<file path="config.mk">
export PLATFORM = asap7
export DESIGN_NAME = fp_wb_stage
export DESIGN_NICKNAME = d
export VERILOG_FILES = /design/src/rtl/fp_pkg.sv /design/src/rtl/fp_sync_fifo.sv /design/src/rtl/fp_wb_stage.sv
export SDC_FILE = /design/constraint.sdc
export NUM_CORES = 1
export LEC_CHECK = 0
export ABC_AREA = 1
export BUFFER_PORTS_ARGS = -buffer_cell BUFx2_ASAP7_75t_R
export CORE_MARGIN = 2.5
export CORE_UTILIZATION = 35
export CORNER = BC
export DETAILED_ROUTE_END_ITERATION = 8
export PLACE_DENSITY_LB_ADDON = 0.05
export SETUP_SLACK_MARGIN = 2.0
export SLEW_MARGIN = 40
export SYNTH_ARGS = -nofsm -noshare
export SYNTH_HDL_FRONTEND = slang
export SYNTH_SLANG_ARGS = --single-unit
</file>
<file path="constraint.sdc">
# times in ps, capacitances in fF
create_clock -name clk -period 550 [get_ports clk]
set_input_delay 55 -clock clk [delete_from_list [all_inputs] [get_ports clk]]
set_output_delay 55 -clock clk [all_outputs]
set_load 0.5 [all_outputs]
</file>
<file path="src/rtl/fp_pkg.sv">
// Shared definitions for the FP write-back path: flag layout, NaN-box constant,
// the queued entry type and the result formatting helpers.
package fp_pkg;

    localparam int FLAG_W  = 5;
    localparam int FLAG_NV = 4;
    localparam int FLAG_DZ = 3;
    localparam int FLAG_OF = 2;
    localparam int FLAG_UF = 1;
    localparam int FLAG_NX = 0;

    localparam logic [15:0] NANBOX_H = 16'hFFFF;

    typedef struct packed {
        logic [31:0]       data;
        logic [4:0]        rd;
        logic [FLAG_W-1:0] flags;
    } wb_entry_t;

    // Half results are NaN-boxed so a later single-precision read sees a qNaN.
    function automatic logic [31:0] box_result(input logic mode_fp, input logic [31:0] res);
        return mode_fp ? res : {NANBOX_H, res[15:0]};
    endfunction

    function automatic logic flags_any(input logic [FLAG_W-1:0] f);
        return f[FLAG_NV] | f[FLAG_DZ] | f[FLAG_OF] | f[FLAG_UF] | f[FLAG_NX];
    endfunction

endpackage

</file>
<file path="src/rtl/fp_sync_fifo.sv">
// Synchronous FIFO with a registered head output; a push into an empty FIFO is
// visible on head_dat_o one cycle later. Push is dropped when full, pop when empty.
module fp_sync_fifo #(
    parameter int W     = 8,
    parameter int DEPTH = 4
) (
    input  logic                       clk,
    input  logic                       reset,
    input  logic                       push_i,
    input  logic [W-1:0]               push_dat_i,
    input  logic                       pop_i,
    output logic [W-1:0]               head_dat_o,
    output logic [$clog2(DEPTH):0]     count_o,
    output logic                       full_o,
    output logic                       empty_o
);

    localparam int AW = $clog2(DEPTH);
    localparam logic [AW:0] FULL_CNT = (AW+1)'(DEPTH);

    logic [W-1:0]  mem_q [DEPTH];
    logic [AW-1:0] wr_ptr_q, wr_ptr_d;
    logic [AW-1:0] rd_ptr_q, rd_ptr_d;
    logic [AW-1:0] rd_next;
    logic [AW:0]   count_q, count_d;
    logic [W-1:0]  head_q, head_d;
    logic          do_push, do_pop;

    assign full_o     = (count_q == FULL_CNT);
    assign empty_o    = (count_q == '0);
    assign do_push    = push_i && !full_o;
    assign do_pop     = pop_i && !empty_o;
    assign rd_next    = rd_ptr_q + AW'(1);
    assign count_o    = count_q;
    assign head_dat_o = head_q;

    always_comb begin
        wr_ptr_d = do_push ? wr_ptr_q + AW'(1) : wr_ptr_q;
        rd_ptr_d = do_pop  ? rd_next           : rd_ptr_q;
        count_d  = count_q;
        case ({do_push, do_pop})
            2'b10:   count_d = count_q + (AW+1)'(1);
            2'b01:   count_d = count_q - (AW+1)'(1);
            default: count_d = count_q;
        endcase
        // Head register tracks mem[rd_ptr]; bypass the array when the
        // incoming word becomes the new head immediately.
        head_d = head_q;
        if (do_pop && count_q > (AW+1)'(1))
            head_d = mem_q[rd_next];
        else if (do_push && (empty_o || (count_q == (AW+1)'(1) && do_pop)))
            head_d = push_dat_i;
    end

    always_ff @(posedge clk) begin
        if (reset) begin
            wr_ptr_q <= '0;
            rd_ptr_q <= '0;
            count_q  <= '0;
            head_q   <= '0;
        end else begin
            wr_ptr_q <= wr_ptr_d;
            rd_ptr_q <= rd_ptr_d;
            count_q  <= count_d;
            head_q   <= head_d;
        end
    end

    always_ff @(posedge clk) begin
        if (do_push && !reset)
            mem_q[wr_ptr_q] <= push_dat_i;
    end

endmodule

</file>
<file path="src/rtl/fp_wb_stage.sv">
// FP multiply write-back stage: formats results, queues them (latency 1 when empty),
// and accumulates sticky flags and an exception count at retirement. in_ready = not full.
module fp_wb_stage
    import fp_pkg::*;
#(
    parameter int DEPTH = 4,
    parameter int CNT_W = 16
) (
    input  logic                       clk,
    input  logic                       reset,
    input  logic                       in_valid,
    output logic                       in_ready,
    input  logic [31:0]                in_result,
    input  logic [FLAG_W-1:0]          in_flags,
    input  logic                       in_mode_fp,
    input  logic [4:0]                 in_rd,
    output logic                       wb_valid,
    input  logic                       wb_ready,
    output logic [31:0]                wb_data,
    output logic [4:0]                 wb_rd,
    output logic [FLAG_W-1:0]          fflags,
    input  logic                       fflags_clr,
    output logic [CNT_W-1:0]           exc_count,
    output logic [$clog2(DEPTH):0]     occupancy
);

    wb_entry_t         in_entry;
    wb_entry_t         head_entry;
    logic              accept, retire;
    logic              fifo_full, fifo_empty;
    logic [FLAG_W-1:0] fflags_q, fflags_d;
    logic [CNT_W-1:0]  exc_q, exc_d;

    assign in_ready = !fifo_full;
    assign wb_valid = !fifo_empty;
    assign accept   = in_valid && in_ready;
    assign retire   = wb_valid && wb_ready;

    always_comb begin
        in_entry.data  = box_result(in_mode_fp, in_result);
        in_entry.rd    = in_rd;
        in_entry.flags = in_flags;
    end

    fp_sync_fifo #(
        .W     ($bits(wb_entry_t)),
        .DEPTH (DEPTH)
    ) u_fifo (
        .clk        (clk),
        .reset      (reset),
        .push_i     (accept),
        .push_dat_i (in_entry),
        .pop_i      (retire),
        .head_dat_o (head_entry),
        .count_o    (occupancy),
        .full_o     (fifo_full),
        .empty_o    (fifo_empty)
    );

    assign wb_data = head_entry.data;
    assign wb_rd   = head_entry.rd;

    always_comb begin
        // Clear first so a coinciding retirement still lands in the sticky flags.
        fflags_d = fflags_clr ? '0 : fflags_q;
        if (retire)
            fflags_d = fflags_d | head_entry.flags;
        exc_d = exc_q;
        if (retire && flags_any(head_entry.flags) && exc_q != '1)
            exc_d = exc_q + CNT_W'(1);
    end

    always_ff @(posedge clk) begin
        if (reset) begin
            fflags_q <= '0;
            exc_q    <= '0;
        end else begin
            fflags_q <= fflags_d;
            exc_q    <= exc_d;
        end
    end

    assign fflags    = fflags_q;
    assign exc_count = exc_q;

endmodule

</file>
# Word-level counts from Yosys, hierarchy flattened
# Memories as Yosys holds them, arrays and structs flattened.
# Cells that the tools add are included.
# totals
ff_bits	70
mem_bits_rw	168
inputBits	48
output_inout_bits	63
wordCells	48
n_memories	1
# mem_list
name	depth	word_bits	rd	rd_ports_with_merged_regs	wr	line_no	source
u_fifo.mem_q	4	42	1	0	1	fp_sync_fifo.sv:21	logic [W-1:0] mem_q [DEPTH];
# classes
addsub	5
magnitude_cmp	1
eq_ne	5
muxes	8
n_bitwise	5
n_reduce_logical	17
# ops
cell	n
two-way mux 42 bit	2
two-way mux 32 bit	1
adder 16 x 1 -> 16 bit (second input constant)	1
inequality test 16 bit (second input constant)	1
logical AND 1 bit	10
two-way mux 5 bit	2
one-hot mux 3 bit (2 select lines)	1
OR 5 bit	1
adder 2 x 1 -> 2 bit (second input constant)	2
OR 1 bit	4
nonzero test 2 bit	2
adder 3 x 1 -> 3 bit (second input constant)	1
equality test 3 x 1 -> 1 bit (second input constant)	1
equality test 3 bit (second input constant)	1
> comparator 3 x 1 -> 1 bit (second input constant)	1
zero test 1 bit	3
zero test 3 bit	1
subtractor 3 x 1 -> 3 bit (second input constant)	1
equality test 2 x 1 -> 1 bit (second input constant)	1
equality test 2 bit (second input constant)	1
two-way mux 1 bit	2
logical OR 1 bit	1

# Logic depth before layout (Yosys ltp)
# Gate-level depths: netlist of the first run.
# depth
word_depth	9
depth_mapped	10
ltp_nobuf	8

# Modules after synthesis
# A second synthesis of the first run with hierarchy kept.
# hier_totals
hier_cells	1520
hier_area_um2	192.543
# by_module_without_submodules
module	n_inst	cells_each	area_per_inst_um2	seq_area_each_um2
fp_sync_fifo	1	1310	169.988	63.277
fp_wb_stage	1	210	22.555	6.124

# Worst setup path after synthesis of the first run
# OpenSTA, ideal clock, no wires.
# synth_timing
path_type	flip-flop to flip-flop
from	register u_fifo.count_q[1], in the netlist u_fifo.count_o[1]
to	register exc_q[7], in the netlist exc_count[7]
setup_time_ps	15.3
arrival_time_ps	187.6
required_time_ps	534.7
slack_ps	347.1
path_stages_with_launch	8
path_buffers	0
synth_period_minus_slack_ps	202.9
cell_sequence	DFFHQNx1 AND2x4 AOI21x1 NAND2x1 INVx1 NAND2x2 OAI21x1 NOR2x1
# synth_between
elab_chain_cells	5
# synth_rtl
element	line_no	source
start, declared	fp_sync_fifo.sv:25	logic [AW:0] count_q, count_d;
start signal, assigned	fp_sync_fifo.sv:64	count_q <= count_d;
zero test 3 bit	fp_sync_fifo.sv:30	assign empty_o = (count_q == '0);
zero test 1 bit	fp_wb_stage.sv:35	assign wb_valid = !fifo_empty;
logical AND 1 bit	fp_wb_stage.sv:37	assign retire = wb_valid && wb_ready;
logical AND 1 bit (2 in series)	fp_wb_stage.sv:69	if (retire && flags_any(head_entry.flags) && exc_q != '1)
end signal, assigned	fp_wb_stage.sv:76	exc_q <= '0;
end signal, assigned	fp_wb_stage.sv:79	exc_q <= exc_d;
end, declared	fp_wb_stage.sv:32	logic [CNT_W-1:0] exc_q, exc_d;
# No other way between the ends.
# A chain may end at the register's enable or synchronous reset.

# Final worst setup path of the first run
# layout_timing
from	register u_fifo.count_q[1], in the netlist u_fifo.count_o[1]
to	register u_fifo.head_q[23], in the netlist u_fifo.head_dat_o[23]
# layout_between
elab_chain_cells	8
elab_cells_between_ends	16
cone_classes	order compare: 1; eq/ne: 2; mux: 1; reduce/logical: 12
# layout_rtl
element	line_no	source
zero test 3 bit	fp_sync_fifo.sv:30	
zero test 1 bit	fp_sync_fifo.sv:32, fp_wb_stage.sv:35	
logical AND 1 bit	fp_wb_stage.sv:37	
logical AND 1 bit	fp_sync_fifo.sv:32	assign do_pop = pop_i && !empty_o;
logical AND 1 bit	fp_sync_fifo.sv:51	else if (do_push && (empty_o || (count_q == (AW+1)'(1) && do_pop)))
logical OR 1 bit	fp_sync_fifo.sv:51	
logical AND 1 bit	fp_sync_fifo.sv:51	
nonzero test 2 bit (no source line)	n/a	
end signal, assigned	fp_sync_fifo.sv:60	head_q <= '0;
end signal, assigned	fp_sync_fifo.sv:65	head_q <= head_d;
end, declared	fp_sync_fifo.sv:26	logic [W-1:0] head_q, head_d;
# Parallel ways exist; a longest one is shown, timed or not.

==> key figures, run 1 <==
Floorplan
  • Initial Utilization: a little over a third
  • CORE AREA: approximately 510 µm²
  • DIE HEIGHT: 27.8 µm
  • # IOs: 111
  • Site row count: 83
  • Die W: ~28 µm
  • Die area: roughly 770 µm²

Critical path
  • Worst R2R Start: u_fifo.count_o[1]
  • Worst setup path category: register to register
  • Crit path DAT: 412 ps
  • CP Capture Type: register
  • Crit path from: u_fifo.count_o[1]
  • Worst-path fanout max: 32
  • Worst Path Required: approximately 610 ps
  • Reg2reg path depth: 6
  • Worst setup SP type: register

Layout
  • Multi-input logic area: roughly 92 µm²
  • Fin nets: between 1,500 and 2,000
  • Share of layout cells above drive strength 1: roughly 18%
  • Fill cells: between 2,000 and 3,000
  • Final Core Density: between 30% and 40%
  • ANT cells: 0
  • Register area: around 69 µm²
  • Final non-filler cell total: ~1,700
  • Area grow syn2layout: 6.52%

STA
  • Clk_skew: about 5.6 ps
  • Tcrit/Tclk final: between 60% and 70%
  • Slew @ Worst Pin: about 190 ps
  • Setup TNS: 0 ps
  • Max-slew violation count: 0
  • Fin worst setup slack: 198 ps
  • RSZ-0062 raised after global routing: false
  • Tmin final: about 350 ps
  • Fmax achieved: approximately 2800 MHz
  • Slew Limit Headroom: a little over two fifths
  • Fin. Hold Viols: 0
  • Setup violators final: 0

Synthesis
  • Synth area leaders: DFFHQNx1, NOR2x1, NAND2x1
  • Area share of the largest cell type after synthesis: 38.3%
  • Synth warn: 1
  • Sequential-to-total area share from yosys stat: between 30% and 40%
  • Post-synth cell types: 29
  • Mapped cell area: 181 µm²
  • Syn_nets: between 1,500 and 2,000
  • Cell taking the most area after synthesis: DFFHQNx1
  • Seq cells post-synth: about 240
  • Mean area per synthesized cell: about 0.12 µm²
  • Cells after synthesis: 1,508

Clock tree
  • Clk sinks: ~240
  • CTS Buf Count: 16
  • Later-pin clock latency in the skew report: 65 ps
  • H-tree levels: 1
  • Clk buf depth: 3
  • Cts repair resizes: 0
  • Clock slew at reported path FFs: 15 ps
  • Setup repair bufs after CTS: 0
  • # hold bufs at CTS: 0
  • Clock Tree Root: BUFx8
  • CTS tree: done

Detailed routing
  • First-pass DRT Iterations: 2
  • Initial DRC count: between 100 and 150
  • M2 WL: approximately 1700 µm
  • Routed M4 length: just over 200 µm
  • Drt drc: 0
  • Vias per inst: between 6 and 7
  • DR WL M3: 1890 µm
  • Total number of vias: between 10,000 and 15,000
  • Final WL: ~4000 µm
  • Routed Antenna Nets: 0
  • DR WL/cell: around 2.3 µm

Pwr
  • Total Power: about 2400 µW
  • Power density cells: roughly 12,000 nW/µm²
  • Leak pwr: between 0.1 and 0.15 µW
  • Max VDD drop: around 0.0035 V

Global routing
  • Grt ovf: 0
  • First-pass GRT wire length: 5980 µm
  • Largest net degree at the start of global routing: between 50 and 60
  • Vias in the first global route: between 10,000 and 15,000
  • Tot GR Track Use: ~6.1%

Placed design
  • Number of port buffers: 110
  • DP Cell Count: ~1,700
  • Post-place setup slack: roughly 160 ps
  • Hpwl dp: about 2600 µm
  • Placer Congestion: 0.515

Worst hold path
  • Worst Hold Class: primary input to register
  • Worst hold path depth: 2
  • Min-Delay Startpoint: in_result[0]

Flow run
  • Max Cap Violations: 0

Outcome
  • Status: complete, no violations
-- synth_stat cells, drive strengths merged --
library cell,n
AOI22,42
OAI22,1
AOI21,77
NAND3,4
OR4,1
AND2,23
NAND2,200
INV,207
OAI21,79
NOR3,1
DFFHQN,238
XOR2,7
AO21,118
OA21,68
NOR2,302
OR5,1
XNOR2,1
BUF,124
AND3,14
-- critical path, cell delays in order (launching register included) --
cell and delay [ps]:
DFFHQNx1 52, NAND2x1 23, AND2x2 76, INVx2 80, BUFx3 45, OAI21x1 24, AOI21x1 9
-- through the flow --
stage               hold WS [ps]  cell area [µm²]
detailed placement          36.7              186
global route                1.91              193
floorplan                   35.4              181
CTS                         5.08              192
global placement            36.1              185
finish                      7.13              193
-- registers in the layout, indices dropped and copies added, names as in the netlist --
register           count
fflags                 5
u_fifo.mem_q         168
u_fifo.wr_ptr_q        2
u_fifo.rd_ptr_q        2
exc_count             16
u_fifo.count_o         3
u_fifo.head_dat_o     42
-- metal layers --
layer | GRT usage [%] | vias up | part of all wire [%]
M3 | 12.6 | 305 | 47
M5 | 1.34 | 0 | 3.5
M2 | 14.2 | 6251 | 44
M7 | 0 | - | 0
M6 | 0 | 0 | 0
M1 | - | 4700 | -
M4 | 1.49 | 91 | 5.2
-- where the power goes --
part           internal, µW  switching, µW
Sequential              916           75.4
Combinational           338            510
Clock                   295            257
Total                  1550            842
-- kinds of logic (layout without fill, tap and decap cells) --
family | after synthesis | count (layout) | synth area share [%]
simple gates | 546 | 546 | 27.0
flops | 238 | 238 | 38.3
compound gates | 385 | 385 | 23.0
buf+inv | 331 | 364 | 11.0
xor+xnor | 8 | 8 | 0.708
-- cell usage in the layout, fill, tap and decap left out, drive strengths merged --
| master | count |
|---|---|
| INV | 211 |
| DFFHQN | 238 |
| XNOR2 | 1 |
| OA21 | 68 |
| NOR2 | 302 |
| OAI22 | 1 |
| NAND3 | 4 |
| OR5 | 1 |
| OAI21 | 79 |
| AND3 | 14 |
| XOR2 | 7 |
| AOI21 | 77 |
| AOI22 | 42 |
| AND2 | 23 |
| NOR3 | 1 |
| BUF | 153 |
| NAND2 | 200 |
| OR4 | 1 |
| AO21 | 118 |
-- final timing paths --
check,to,slack [ps]
worst max-delay path,u_fifo.head_dat_o[23],198
worst min-delay path,u_fifo.mem_q[0][10],7
worst max register to register,u_fifo.head_dat_o[23],198
worst min register to register,u_fifo.mem_q[0][37],37
-- cell type report --
| cell class | instances | share of cell area (%) |
|---|---|---|
| flip-flops and latches | 238 | 36.0 |
| repair buffers | 130 | 5.88 |
| clock inverters | 4 | 0.242 |
| well taps | 166 | 2.51 |
| multi-input cells | 939 | 47.7 |
| clock buffers | 23 | 3.00 |
| inverters | 207 | 4.74 |
Note: power is estimated with default switching activity, not from simulation.
==> run 2, diff against run 1 <==
Clock period 550 ps to 320 ps, I/O delays scaled along.
==> key figures, run 2 (synthesized netlist as in run 1, its figures left out) <==
Placed design
  • Hpwl dp: between 2000 and 3000 µm
  • Post-place setup slack: roughly 65 ps
  • Post-DP Area: 187 µm²
  • Placer Congestion: between 0.5 and 0.6
  • DP Cell Count: around 1,700
  • Number of port buffers: 110

Detailed routing
  • Final WL: approximately 4000 µm
  • Initial DRC count: 191
  • Top sig layer: M5
  • DR WL/cell: between 2 and 2.5 µm
  • Total number of vias: ~12,000
  • DR WL M3: between 1500 and 2000 µm
  • Drt drc: 0
  • Routed Antenna Nets: 0
  • Vias per inst: roughly 6.5
  • Routed M4 length: between 200 and 250 µm
  • M2 WL: between 1500 and 2000 µm
  • First-pass DRT Iterations: 3

Clock tree
  • CTS Buf Count: 16
  • H-tree levels: 1
  • Clk buf depth: 3
  • Clk sinks: roughly 240
  • Later-pin clock latency in the skew report: around 67 ps
  • CTS tree: done
  • Clock slew at reported path FFs: roughly 13 ps
  • Clock Tree Root: BUFx8
  • Setup repair bufs after CTS: 0

STA
  • Max-slew violation count: 0
  • Fin. Hold Viols: 0
  • Tmin final: about 250 ps
  • Tcrit/Tclk final: 79.5%
  • Setup violators final: 0
  • Fin worst setup slack: between 60 and 70 ps
  • Setup TNS: 0 ps
  • RSZ-0062 raised after global routing: false
  • Slew Limit Headroom: 53.8%
  • Slew @ Worst Pin: approximately 150 ps
  • Fmax achieved: 3930 MHz
  • Clk_skew: ~5.7 ps

Floorplan
  • Die area: 770 µm²
  • Die W: 27.8 µm
  • # IOs: 111
  • DIE HEIGHT: between 20 and 30 µm
  • Initial Utilization: approximately 36%
  • Site row count: just over 80
  • CORE AREA: between 500 and 600 µm²

Critical path
  • Crit path DAT: ~310 ps
  • Worst Path Buf+Inv: 2
  • Cell family with most CP delay: simple AND/OR/NAND/NOR gates
  • CP Capture Type: register
  • Most frequent CP cell: NAND2x2
  • Worst setup SP type: register
  • CP max-delay cell: DFFHQNx1
  • Cells along the critical path: AND2x4 -> NAND2x2 -> NAND2x2 -> INVx2 -> NAND2x2 -> BUFx6f -> OA21x2
  • Worst Path Required: about 370 ps
  • Max incr delay on CP: roughly 53 ps
  • Worst setup path category: register to register
  • Worst-path fanout max: 26

Pwr
  • Gate power share: 35.3%
  • Clock Power Share: around a quarter
  • Leak pwr: ~0.12 µW
  • Power density cells: 21,100 nW/µm²
  • Total Power: roughly 4200 µW
  • Sw power: about 1400 µW
  • Register share of total power: 40.9%
  • P_int: between 2000 and 3000 µW
  • Max VDD drop: about 0.0050 V
  • Sw Share: 34.5%

Layout
  • Fin nets: around 1,600
  • Commonest non-fill, non-tap cell in the layout: NOR2x1
  • ANT cells: 0
  • Final non-filler cell total: approximately 1,800
  • Top reg by flops: u_fifo.mem_q
  • Largest register FFs: 168
  • Area grow syn2layout: 8.94%
  • Share of layout cells above drive strength 1: roughly a fifth
  • Most frequent cells in the layout: NOR2x1, DFFHQNx1, INVx1
  • Design area: 197 µm²
  • Fill cells: 2,651

Global routing
  • Grt ovf: 0
  • First-pass GRT wire length: 6100 µm
  • Largest net degree at the start of global routing: between 50 and 60
  • Vias in the first global route: 10,744
  • Tot GR Track Use: roughly 6.2%

Worst hold path
  • Worst Hold Class: primary input to register

Outcome
  • Status: complete, no violations

Flow run
  • Max Cap Violations: 0
run 2: cell count changes in the layout (fill, tap and decap cells not counted):
| cell | before | now |
|---|---|---|
| BUFx24 | 0 | 2 |
| BUFx12f | 1 | 0 |
| BUFx6f | 6 | 14 |
| BUFx16f | 18 | 14 |
| INVx3 | 3 | 4 |
| BUFx3 | 8 | 13 |
| INVx13 | 1 | 0 |
| BUFx2 | 111 | 171 |
| BUFx10 | 1 | 0 |
| INVx5 | 1 | 0 |
| BUFx4f | 4 | 0 |
run 2: area by class of cell:
class | count | area [µm²] | share of cell area (%)
Timing Repair Buffer | 194 | 15.4 | 7.78
Tap cell | 166 | 4.84 | 2.45
Sequential cell | 238 | 69.4 | 35.2
Clock buffer | 24 | 6.42 | 3.25
Inverter | 207 | 9.14 | 4.63
Clock inverter | 3 | 0.219 | 0.111
Multi-Input combinational cell | 939 | 92.0 | 46.6
run 2: timing repair:
action / CTS / global route
gates resized for setup: 0 / 0
endpoints found under the hold margin: 114 / 1
hold buffers: 56 / 1
run 2: worst register-to-register path, stage by stage (launching register included):
cell      delay (ps)
DFFHQNx1          53
AND2x4            23
NAND2x2            9
NAND2x2           17
INVx2             27
NAND2x2           52
BUFx6f            36
OA21x2            28
run 2: per-stage QoR:
step           hold slack [ps]  utilization, %
6_report                  4.17            38.8
5_1_grt                   1.51            38.8
4_1_cts                 0.0571            38.8
3_5_place_dp              36.6            36.7
3_3_place_gp              36.5            36.7
2_1_floorplan             35.4               -
run 2: power groups by stage:
stage	Clock (µW)	Combinational [µW]	Sequential [µW]
finish	993	1470	1700
global route	1050	1570	1710
CTS	1010	1490	1710
detailed placement	0	1470	1740
global placement	0	1470	1740
floorplan	0	1310	1730
run 2: final timing paths:
kind	start	end	slack [ps]	cells after the start
setup / recovery	u_fifo.count_o[1]	u_fifo.mem_q[0][19]	65	7
hold / removal	in_result[31]	u_fifo.mem_q[2][41]	4	4
setup reg to reg	u_fifo.count_o[1]	u_fifo.mem_q[0][19]	65	7
hold reg to reg	exc_count[15]	exc_count[15]	36	1
run 2: layer usage:
metal	vias up	GRT usage, %
M6	0	0
M4	92	1.41
M2	6368	14.4
M3	302	12.9
M5	0	1.51
M7	-	0
M1	4828	-
==> run 3, diff against run 2 <==
Clock period 320 ps to 270 ps, I/O delays scaled along.
==> key figures, run 3 (synthesized netlist as in run 1, its figures left out) <==
Floorplan
  • Die W: roughly 28 µm
  • DIE HEIGHT: 27.8 µm
  • # IOs: roughly 110
  • Die area: between 700 and 800 µm²
  • Initial Utilization: a little over a third
  • CORE AREA: between 500 and 600 µm²
  • Site row count: 83

Clock tree
  • Clock Tree Root: BUFx8
  • Cts repair resizes: 0
  • Setup repair bufs after CTS: 0
  • Later-pin clock latency in the skew report: 65 ps
  • CTS Buf Count: 15
  • Clock slew at reported path FFs: between 10 and 15 ps
  • # hold bufs at CTS: 62
  • Clk sinks: 238
  • CTS tree: done
  • H-tree levels: 1
  • Clk buf depth: 3

STA
  • Tmin final: about 230 ps
  • Setup TNS: 0 ps
  • Max-slew violation count: 0
  • Slew Limit Headroom: roughly 48%
  • Fin worst setup slack: 38.5 ps
  • RSZ-0062 raised after global routing: false
  • Setup violators final: 0
  • Slew @ Worst Pin: about 170 ps
  • Fin. Hold Viols: 0
  • Clk_skew: about 7.3 ps
  • Fmax achieved: ~4300 MHz
  • Tcrit/Tclk final: 85.7%

Flow run
  • Max Cap Violations: 0

Placed design
  • Post-place setup slack: ~35 ps
  • Post-DP Area: about 190 µm²
  • Hpwl dp: between 2000 and 3000 µm
  • Number of port buffers: between 100 and 150
  • Placer Congestion: approximately 0.51

Detailed routing
  • Final WL: approximately 4000 µm
  • First-pass DRT Iterations: 3
  • DR WL/cell: ~2.2 µm
  • Total number of vias: approximately 11,000
  • Initial DRC count: around 110
  • Vias per inst: around 6.4
  • Drt drc: 0
  • Routed Antenna Nets: 0

Worst hold path
  • Worst Hold Class: primary input to register

Critical path
  • Most frequent CP cell: NAND2x2
  • CP Capture Type: register
  • Worst setup SP type: register
  • Worst-path fanout max: 28
  • Cells along the critical path: AND2x4 -> NAND2x2 -> NAND2x2 -> NOR2x2 -> NAND2x2 -> BUFx6f -> NOR2x1 -> AO21x1
  • Max incr delay on CP: 52 ps
  • Worst setup path category: register to register
  • Cell family with most CP delay: simple AND/OR/NAND/NOR gates
  • CP max-delay cell: DFFHQNx1
  • Crit path DAT: approximately 290 ps
  • Worst Path Buf+Inv: 1
  • Worst Path Required: ~330 ps

Global routing
  • First-pass GRT wire length: between 6000 and 7000 µm
  • Tot GR Track Use: under 10%
  • Largest net degree at the start of global routing: 55
  • Grt ovf: 0
  • Vias in the first global route: roughly 11,000

Layout
  • Design area: between 150 and 200 µm²
  • Area grow syn2layout: 9.08%
  • Top reg by flops: u_fifo.mem_q
  • Fill cells: between 2,000 and 3,000
  • ANT cells: 0
  • Fin nets: 1,655
  • Most frequent cells in the layout: NOR2x1, DFFHQNx1, INVx1
  • Commonest non-fill, non-tap cell in the layout: NOR2x1
  • Final Core Density: between 30 and 40%
  • Largest register FFs: approximately 170
  • Share of layout cells above drive strength 1: 21.6%

Pwr
  • Leak pwr: 0.119 µW
  • Max VDD drop: approximately 0.0065 V
  • Power density cells: between 20,000 and 25,000 nW/µm²

Outcome
  • Status: complete, no violations
## run 3: worst paths after layout
check | start | to | slack [ps] | depth (start not counted)
min | in_result[26] | u_fifo.mem_q[3][36] | 4 | 4
max reg2reg | u_fifo.count_o[1] | u_fifo.mem_q[2][8] | 39 | 8
max | u_fifo.count_o[1] | u_fifo.mem_q[2][8] | 39 | 8
min reg2reg | u_fifo.mem_q[0][38] | u_fifo.mem_q[0][38] | 37 | 1
## run 3: layout make-up
class	instances	area [µm²]	share of cell area, %
inverters	207	9.14	4.63
flip-flops and latches	238	69.4	35.1
clock buffers	25	5.80	2.94
repair buffers	206	16.4	8.32
multi-input cells	939	92.0	46.5
well taps	166	4.84	2.45
## run 3: report_power, final
group          switching [µW]  internal, µW  leakage [µW]
logic                    1050           706        0.0765
registers                 153          1870        0.0369
clock network             483           583       0.00558
## run 3: metrics by stage
stage	power, µW	instances	hold slack, ps
4_1_cts	4900	1781	0.231
3_3_place_gp	3820	1694	36.3
5_1_grt	5030	1781	1.99
2_1_floorplan	3600	1508	32.6
3_5_place_dp	3820	1694	36.7
6_report	4840	1781	4.03
## run 3: worst register-to-register path: stages, from the launching register on
cell and delay, ps:
DFFHQNx1 52, AND2x4 23, NAND2x2 9, NAND2x2 17
NOR2x2 21, NAND2x2 39, BUFx6f 35, NOR2x1 17
AO21x1 16
## run 3: layer usage
| metal | vias up | wire length, µm | global-route usage (%) |
|---|---|---|---|
| M4 | 85 | 195 | 1.50 |
| M3 | 271 | 1860 | 12.4 |
| M5 | 0 | 150 | 1.44 |
| M7 | - | 0 | 0 |
| M6 | 0 | 0 | 0 |
| M2 | 6277 | 1770 | 14.6 |
| M1 | 4849 | - | - |
